File: src/rtl/led_status_conditioner.sv
//-----------------------------------------------------------------------------
// led_status_conditioner
//
// Conditions the raw status flags that feed the front-panel LED logic.
//   - Every asynchronous input passes through a SYNC_STAGES-deep synchroniser.
//   - Aurora channel-up is debounced on its rising edge by a DOWN/PEND/UP FSM.
//     The falling edge is not debounced, and every UP->DOWN transition counts
//     as a link drop.
//   - Each state-machine idle flag is stretched. A busy (idle=0) holds the
//     output low for HOLD_CYCLES cycles after the busy ends, so short bursts of
//     activity stay visible on the LED.
//
// Ports:
//   clk                         in   block clock
//   rst                         in   asynchronous active-high reset
//   aurora_channel_up_in        in   raw channel-up (async)
//   adc_acq_sm_idle_in          in   raw ADC acquisition SM idle (async)
//   command_sm_idle_in          in   raw command SM idle (async)
//   ddr3_wr_control_sm_idle_in  in   raw DDR3 write-control SM idle (async)
//   link_drop_cnt_clr           in   synchronous clear of link_drop_cnt
//   aurora_channel_up           out  debounced channel-up
//   adc_acq_sm_idle             out  stretched idle
//   command_sm_idle             out  stretched idle
//   ddr3_wr_control_sm_idle     out  stretched idle
//   link_drop_cnt[7:0]          out  saturating count of link drops
//-----------------------------------------------------------------------------
`timescale 1ns/1ps
module led_status_conditioner #(
    parameter int SYNC_STAGES   = 2,
    parameter int GLITCH_CYCLES = 16,
    parameter int HOLD_CYCLES   = 12500000,
    parameter int HOLD_W        = 24
) (
    input  logic       clk,
    input  logic       rst,
    input  logic       aurora_channel_up_in,
    input  logic       adc_acq_sm_idle_in,
    input  logic       command_sm_idle_in,
    input  logic       ddr3_wr_control_sm_idle_in,
    input  logic       link_drop_cnt_clr,
    output logic       aurora_channel_up,
    output logic       adc_acq_sm_idle,
    output logic       command_sm_idle,
    output logic       ddr3_wr_control_sm_idle,
    output logic [7:0] link_drop_cnt
);

    localparam int GW = $clog2(GLITCH_CYCLES + 1);
    localparam logic [GW-1:0]     GLITCH_MAX = GW'(GLITCH_CYCLES);
    localparam logic [HOLD_W-1:0] HOLD_LOAD  = HOLD_W'(HOLD_CYCLES);

    typedef enum logic [1:0] {
        ST_DOWN = 2'd0,
        ST_PEND = 2'd1,
        ST_UP   = 2'd2
    } cu_state_t;

    logic [SYNC_STAGES-1:0] r_cu_sync;
    logic                   w_cu_synced;
    cu_state_t              r_state;
    logic [GW-1:0]          r_glitch_cnt;
    logic                   r_cu_up;
    logic                   w_drop;
    logic [7:0]             r_drop_cnt;
    logic [2:0]             w_idle_raw;

    assign w_idle_raw  = {ddr3_wr_control_sm_idle_in, command_sm_idle_in, adc_acq_sm_idle_in};
    assign w_cu_synced = r_cu_sync[SYNC_STAGES-1];
    // A drop is the UP->DOWN transition happening on this edge.
    assign w_drop      = (r_state == ST_UP) && !w_cu_synced;

    // Channel-up synchroniser; resets to "down".
    always_ff @(posedge clk or posedge rst) begin
        if (rst) begin
            r_cu_sync <= '0;
        end else begin
            r_cu_sync <= {r_cu_sync[SYNC_STAGES-2:0], aurora_channel_up_in};
        end
    end

    // Channel-up debounce FSM. The output is registered alongside the state.
    always_ff @(posedge clk or posedge rst) begin
        if (rst) begin
            r_state      <= ST_DOWN;
            r_glitch_cnt <= '0;
            r_cu_up      <= 1'b0;
        end else begin
            case (r_state)
                ST_DOWN: begin
                    if (w_cu_synced) begin
                        r_state      <= ST_PEND;
                        r_glitch_cnt <= GW'(1);
                    end else begin
                        r_state      <= ST_DOWN;
                        r_glitch_cnt <= '0;
                    end
                    r_cu_up <= 1'b0;
                end
                ST_PEND: begin
                    if (!w_cu_synced) begin
                        r_state      <= ST_DOWN;
                        r_glitch_cnt <= '0;
                        r_cu_up      <= 1'b0;
                    end else if (r_glitch_cnt == GLITCH_MAX) begin
                        r_state      <= ST_UP;
                        r_glitch_cnt <= '0;
                        r_cu_up      <= 1'b1;
                    end else begin
                        r_state      <= ST_PEND;
                        r_glitch_cnt <= r_glitch_cnt + GW'(1);
                        r_cu_up      <= 1'b0;
                    end
                end
                ST_UP: begin
                    // The falling edge is taken immediately, with no debounce.
                    if (!w_cu_synced) begin
                        r_state <= ST_DOWN;
                        r_cu_up <= 1'b0;
                    end else begin
                        r_state <= ST_UP;
                        r_cu_up <= 1'b1;
                    end
                    r_glitch_cnt <= '0;
                end
                default: begin
                    r_state      <= ST_DOWN;
                    r_glitch_cnt <= '0;
                    r_cu_up      <= 1'b0;
                end
            endcase
        end
    end

    // Link-drop counter. A clear wins over the old value, but a drop on the
    // same edge is still counted.
    always_ff @(posedge clk or posedge rst) begin
        if (rst) begin
            r_drop_cnt <= 8'd0;
        end else if (link_drop_cnt_clr) begin
            r_drop_cnt <= w_drop ? 8'd1 : 8'd0;
        end else if (w_drop && (r_drop_cnt != 8'hFF)) begin
            r_drop_cnt <= r_drop_cnt + 8'd1;
        end else begin
            r_drop_cnt <= r_drop_cnt;
        end
    end

    for (genvar g = 0; g < 3; g++) begin : g_stretch
        logic [SYNC_STAGES-1:0] r_sync;
        logic [HOLD_W-1:0]      r_hc;
        logic                   r_idle;

        // Idle synchroniser; resets to "idle".
        always_ff @(posedge clk or posedge rst) begin
            if (rst) begin
                r_sync <= '1;
            end else begin
                r_sync <= {r_sync[SYNC_STAGES-2:0], w_idle_raw[g]};
            end
        end

        // Busy stretcher. Any busy reloads the hold counter, so the stretch
        // restarts from the most recent busy.
        always_ff @(posedge clk or posedge rst) begin
            if (rst) begin
                r_hc   <= '0;
                r_idle <= 1'b1;
            end else if (!r_sync[SYNC_STAGES-1]) begin
                r_hc   <= HOLD_LOAD;
                r_idle <= 1'b0;
            end else if (r_hc != '0) begin
                r_hc   <= r_hc - HOLD_W'(1);
                r_idle <= 1'b0;
            end else begin
                r_hc   <= r_hc;
                r_idle <= 1'b1;
            end
        end
    end

    assign aurora_channel_up       = r_cu_up;
    assign adc_acq_sm_idle         = g_stretch[0].r_idle;
    assign command_sm_idle         = g_stretch[1].r_idle;
    assign ddr3_wr_control_sm_idle = g_stretch[2].r_idle;
    assign link_drop_cnt           = r_drop_cnt;

endmodule

File: config.mk
export PLATFORM = ihp-sg13g2
export DESIGN_NAME = led_status_conditioner
export DESIGN_NICKNAME = d
export VERILOG_FILES = /design/src/rtl/led_status_conditioner.sv
export SDC_FILE = /design/constraint.sdc
export NUM_CORES = 1
export LEC_CHECK = 0
export CAP_MARGIN = 20
export CELL_PAD_IN_SITES_DETAIL_PLACEMENT = 2
export CELL_PAD_IN_SITES_GLOBAL_PLACEMENT = 2
export CORE_ASPECT_RATIO = 0.6
export CORE_UTILIZATION = 35
export CTS_CLUSTER_DIAMETER = 150
export CTS_CLUSTER_SIZE = 4
export DETAILED_ROUTE_END_ITERATION = 7
export DONT_BUFFER_PORTS = 1
export GPL_ROUTABILITY_DRIVEN = 0
export PLACE_DENSITY = 0.73
export SYNTH_ARGS = -nofsm -noshare
export SYNTH_HDL_FRONTEND = slang
export SYNTH_SLANG_ARGS = --single-unit
File: constraint.sdc
create_clock -name clk -period 4.77 [get_ports clk]
set_clock_uncertainty 0.1 [all_clocks]
set_input_delay 0.7155 -clock clk [delete_from_list [all_inputs] [get_ports clk]]
set_output_delay 0.7155 -clock clk [all_outputs]
set_load 0.05 [all_outputs]
==> results of run 1 <==
[state kept, by name, indices dropped and copies added (netlist names)]
signal                   count
r_glitch_cnt                 5
command_sm_idle              1
r_cu_sync                    2
link_drop_cnt                8
aurora_channel_up            1
g_stretch.r_hc              72
r_state                      1
adc_acq_sm_idle              1
ddr3_wr_control_sm_idle      1
g_stretch.r_sync             6
[metal layers]
metal	wire length, um	track usage	vias up
Metal3	6870	0.0960	8
Metal2	8310	0.140	1637
Metal4	36	0	2
Metal1	-	-	1786
Metal5	9	0	-
[logic make-up after synthesis]
group                  share of synthesized area
XOR/XNOR                                  0.0523
multiplexers                              0.0169
AND/OR/NAND/NOR                            0.259
buffers and inverters                     0.0388
AO/OA/AOI/OAI                             0.0749
flip-flops                                 0.558
[final timing paths]
kind,startpoint,to,cells after the start
worst max-delay path,g_stretch[2].r_hc[4]$_DFFE_PP0P_,g_stretch[2].r_hc[22]$_DFFE_PP0P_,6
worst min-delay path,g_stretch[2].r_sync[0]$_DFF_PP1_,g_stretch[2].r_sync[1]$_DFF_PP1_,0
worst max register to register,g_stretch[2].r_hc[4]$_DFFE_PP0P_,g_stretch[2].r_hc[22]$_DFFE_PP0P_,6
worst min register to register,g_stretch[2].r_sync[0]$_DFF_PP1_,g_stretch[2].r_sync[1]$_DFF_PP1_,0
max in group asynchronous,rst,command_sm_idle$_DFF_PP1_,4
min in group asynchronous,rst,r_cu_sync[0]$_DFF_PP0_,1
[layout by cell type (no fill, tap or decap)]
| cell | count |
|---|---|
| nor3_1 | 23 |
| xor2_1 | 19 |
| and4_1 | 3 |
| nor2b_1 | 10 |
| buf_16 | 16 |
| o21ai_1 | 41 |
| nor4_1 | 10 |
| buf_8 | 1 |
| nand3b_1 | 10 |
| and2_1 | 8 |
| a21oi_1 | 30 |
| or2_1 | 12 |
| nor4_2 | 9 |
| or4_1 | 6 |
| xnor2_1 | 12 |
| nand2_1 | 26 |
| nand3_1 | 11 |
| buf_1 | 28 |
| mux2_1 | 8 |
| or3_1 | 14 |
| inv_1 | 35 |
| dfrbpq_1 | 98 |
| nor3_2 | 4 |
| nor2_1 | 51 |
| nand4_1 | 10 |
| and3_1 | 1 |
| nand2b_1 | 18 |
[per-stage QoR]
step                       util  cells
after global placement    0.363    483
after CTS                 0.398    514
after detailed placement  0.363    483
after floorplan               -    481
after global routing      0.398    514
final                     0.398    514
[worst max-delay path, cell delays in order, from the launching register on]
cell      delay [ns]
dfrbpq_1        0.23
nor4_2          0.18
nand4_1         0.38
buf_1           0.20
nor3_1          0.24
mux2_1          0.22
nor2b_1         0.07
[report_power, final]
part	switching (mW)	internal (mW)
logic	0.0534	0.0369
registers	0.0281	1.11
clock network	0.258	0.511
total	0.340	1.66
[cell type report]
type | count | area [um^2] | share of cell area
clock inverter | 14 | 76.2 | 0.00810
multi-input combinational | 336 | 3470 | 0.369
timing repair buffer | 28 | 203 | 0.0216
clock buffer | 17 | 749 | 0.0796
inverter | 21 | 114 | 0.0121
sequential | 98 | 4800 | 0.510
==> flow_summary.json, run 1 <==
{
  "hold_viol_final": 0,
  "io_buffer_count": 0,
  "postCtsSetupBuffers": 0,
  "p_leak_nw": 930,
  "start_util": 0.363,
  "max-cap-violations": 0,
  "dieArea_um2": 37100,
  "endpoint_kind": "flop",
  "grt_remaining_overflow": 0,
  "area_delta_synth_final_pct": 9.41,
  "cts_tree": "built",
  "drv_slew": 0,
  "drv_fanout": 1,
  "finalCriticalPeriod_ns": 1.75,
  "worstSkewPairLatency_ns": 0.30,
  "cts_hold_buffers": 0,
  "dieWidth_um": 237,
  "cp.arrival_ns": 1.83,
  "violations": "fanout limit",
  "r2r_slack_ns": 3.02,
  "fp.dieH_um": 156,
  "synth.net_count": 488,
  "place_hpwl_um": 11100,
  "synth.cell_area_um2": 8600,
  "dr.pass1.iters": 4,
  "grt_first_pass_wirelength_um": 25000,
  "power_density_nw_per_um2": 212,
  "yosys-top-cells-area": "dfrbpq_1 56%, o21ai_1 4.3%, nor2_1 4.3%",
  "clockBufferDepth": 2,
  "fin_tns_setup_ns": 0,
  "numCtsBuffers": 17,
  "vias": 3433,
  "required_ns": 4.85,
  "setup_slack_ns": 3.02,
  "nFillCells": 1541,
  "diodes": 0,
  "io_pins": 19,
  "p_total_mw": 2.00,
  "cts.repair.resized": 0,
  "path_max_fanout": 5,
  "relSlewSlack": 0.828,
  "grt_usage": 0.0579,
  "fin_nets": 509,
  "yosysMostFrequentCell": "dfrbpq_1",
  "ant_nets": 0,
  "irDropWorstVdd_mv": 4.00,
  "whs_ns": 0.0931,
  "critical_path_class": "reg -> reg",
  "ys_seq_area_frac": 0.558,
  "yosys.area.top_type": "dfrbpq_1",
  "syn_area_per_cell_um2": 17.9,
  "routedWlPerCell_um": 29.6,
  "core_region_area_um2": 23700,
  "place_area_um2": 8590,
  "grt_max_degree": 17,
  "outcome": "complete, but fails checks",
  "finalSetupViolCount": 0,
  "postSynthCellCount": 481,
  "num_rows": 31,
  "initialDrtViolationCount": 117,
  "cts_max_level": 4,
  "fmax_ghz": 0.571,
  "synth_cell_types": 27,
  "netlist.area_leader.share": 0.558,
  "synthTopCellsByCount": "98 x dfrbpq_1, 51 x nor2_1, 41 x o21ai_1, 30 x a21oi_1, 26 x nand2_1",
  "antenna_found_initial": 0,
  "cts.sinks": 98,
  "worstSetupStartpointType": "flop",
  "grt_pass1_vias": 3867,
  "clkTransAtPathRegs_ns": 0.03,
  "rsz0062_at_grt": "no",
  "viasPerCell": 6.68,
  "ys_seq_elements": 98,
  "drive_gt1_frac": 0.0584,
  "cts-root-buf": "buf_8",
  "wirelength_um": 15200,
  "num_tap_cells": 0,
  "worst_pin_slew_ns": 0.431,
  "synth_ff_type": "dfrbpq_1",
  "pre_cts_slack_ns": 2.81,
  "yosysWarnings": 1,
  "hp-class": "reg -> reg",
  "period_share": 0.367,
  "drc": 0,
  "design_area_um2": 9410
}
(Power assumes the default switching activity.)
==> run 2, diff against run 1 <==
==> constraint.sdc (replaced) <==
create_clock -name clk -period 1.75 [get_ports clk]
set_clock_uncertainty 0.1 [all_clocks]
set_input_delay 0.2625 -clock clk [delete_from_list [all_inputs] [get_ports clk]]
set_output_delay 0.2625 -clock clk [all_outputs]
set_load 0.05 [all_outputs]
==> flow_summary.json, run 2 (synthesis gave the netlist of run 1 again) <==
{
  "r2r-start": "g_stretch[0].r_hc[3]$_DFFE_PP0P_",
  "viasPerCell": 6.45,
  "r2r_cells": 6,
  "nFillCells": 1515,
  "worstSetupStartpointType": "flop",
  "fmax_ghz": 0.666,
  "finalSetupViolCount": 0,
  "power_density_nw_per_um2": 566,
  "critical_path_class": "reg -> reg",
  "clkTransAtPathRegs_ns": 0.03,
  "cts_tree": "built",
  "sw_frac_of_total": 0.170,
  "fin_tns_setup_ns": 0,
  "grt_first_pass_wirelength_um": 25000,
  "r2r-end": "g_stretch[0].r_hc[21]$_DFFE_PP0P_",
  "num_tap_cells": 0,
  "design_area_um2": 9650,
  "endpoint_kind": "flop",
  "period_share": 0.858,
  "endpoint": "g_stretch[0].r_hc[21]$_DFFE_PP0P_",
  "dieArea_um2": 37100,
  "cts_max_level": 4,
  "seqCellArea_um2": 4800,
  "drv_fanout": 1,
  "cp.arrival_ns": 1.58,
  "rsz0062_at_grt": "no",
  "fin_nets": 534,
  "cts-root-buf": "buf_8",
  "dr_wl_metal4_um": 37,
  "fin_util": 0.407,
  "layout_common_cells": "98 x dfrbpq_1, 51 x nor2_1, 44 x buf_1",
  "diodes": 0,
  "routedWlPerCell_um": 27.7,
  "largest-register": "g_stretch.r_hc",
  "hp-class": "in -> reg",
  "finalCriticalPeriod_ns": 1.50,
  "required_ns": 1.83,
  "worstSkewPairLatency_ns": 0.30,
  "multi_input_area_um2": 3470,
  "p_int_mw": 4.53,
  "area_delta_synth_final_pct": 12.1,
  "cts.sinks": 98,
  "outcome": "complete, but fails checks",
  "layout_commonest_cell": "dfrbpq_1",
  "grt_remaining_overflow": 0,
  "wl_metal2_um": 7980,
  "max-cap-violations": 0,
  "clockBufferDepth": 2,
  "cts.repair.resized": 0,
  "io_pins": 19,
  "r2r_slack_ns": 0.25,
  "relSlewSlack": 0.869,
  "drc": 0,
  "hold_viol_final": 0,
  "worst_pin_slew_ns": 0.329,
  "drive_gt1_frac": 0.0649,
  "fp.dieH_um": 156,
  "placed_cells": 503,
  "numCtsBuffers": 17,
  "grt_max_degree": 17,
  "place_area_um2": 8740,
  "comb_power_share": 0.048,
  "wirelength_um": 15000,
  "pre_cts_slack_ns": 0.240,
  "dieWidth_um": 237,
  "core_region_area_um2": 23700,
  "instances_no_fill": 539,
  "antenna_found_initial": 0,
  "grt_pass1_vias": 3917,
  "p_total_mw": 5.46,
  "num_rows": 31,
  "irDropWorstVdd_mv": 8.03,
  "switchingPower_uw": 928,
  "vias": 3478,
  "crit_start": "g_stretch[0].r_hc[3]$_DFFE_PP0P_",
  "p_leak_nw": 921,
  "setup_slack_ns": 0.249,
  "clkPwrFrac": 0.384,
  "place_hpwl_um": 11200,
  "start_util": 0.363,
  "grt_usage": 0.0565,
  "largest_reg_flops": 72,
  "path_max_fanout": 8,
  "violations": "fanout limit",
  "drv_slew": 0,
  "whs_ns": 0.0434,
  "power_frac_seq": 0.568,
  "io_buffer_count": 0,
  "initialDrtViolationCount": 177,
  "wl_metal3_um": 6930,
  "dr.pass1.iters": 4,
  "ant_nets": 0
}
-- run 2: cell count changes in the layout (fill, tap and decap cells not counted) --
cell	change
buf_2	+4
inv_1	-1
buf_1	+16
dlygate4sd3_1	+5
inv_2	+1
-- run 2: area by class of cell --
class                   instances  share of cell area
multi-input cells             336               0.360
flip-flops and latches         98               0.498
repair buffers                 53              0.0453
inverters                      21              0.0120
clock buffers                  17              0.0777
clock inverters                14             0.00790
-- run 2: layer usage --
layer / global-route usage / share of wire
Metal4: 0 / 0.0025
Metal5: 0 / 0
Metal3: 0.0964 / 0.46
Metal2: 0.133 / 0.53
-- run 2: how the worst min path moves through the flow --
stage                                           from                                to  slack [ns]  depth (start not counted)
floorplan           g_stretch[0].r_sync[0]$_DFF_PP1_  g_stretch[0].r_sync[1]$_DFF_PP1_        0.08                          0
global placement    g_stretch[0].r_sync[0]$_DFF_PP1_  g_stretch[0].r_sync[1]$_DFF_PP1_        0.08                          0
detailed placement  g_stretch[2].r_sync[0]$_DFF_PP1_  g_stretch[2].r_sync[1]$_DFF_PP1_        0.09                          0
CTS                                link_drop_cnt_clr      link_drop_cnt[0]$_DFFE_PP0P_        0.03                          2
global route                       link_drop_cnt_clr      link_drop_cnt[0]$_DFFE_PP0P_        0.03                          2
finish                             link_drop_cnt_clr      link_drop_cnt[0]$_DFFE_PP0P_        0.04                          2
-- run 2: repair_timing --
item	in CTS	in global routing
setup buffers	0	0
hold buffers	5	0
endpoints found under the hold margin	11	0
-- run 2: power groups by stage --
stage | clock network, mW | logic [mW] | registers, mW
after floorplan | 0 | 0.197 | 3.11
after global placement | 0 | 0.244 | 3.12
after detailed placement | 0 | 0.255 | 3.13
after CTS | 2.14 | 0.266 | 3.10
after global routing | 2.22 | 0.299 | 3.11
final | 2.10 | 0.262 | 3.10
-- run 2: worst max-delay path, stage by stage, from the launching register on --
cell and delay, ns:
dfrbpq_1 0.23, nor4_2 0.23, nand4_1 0.25, buf_2 0.19
or2_1 0.18, or4_1 0.17, nand3b_1 0.05
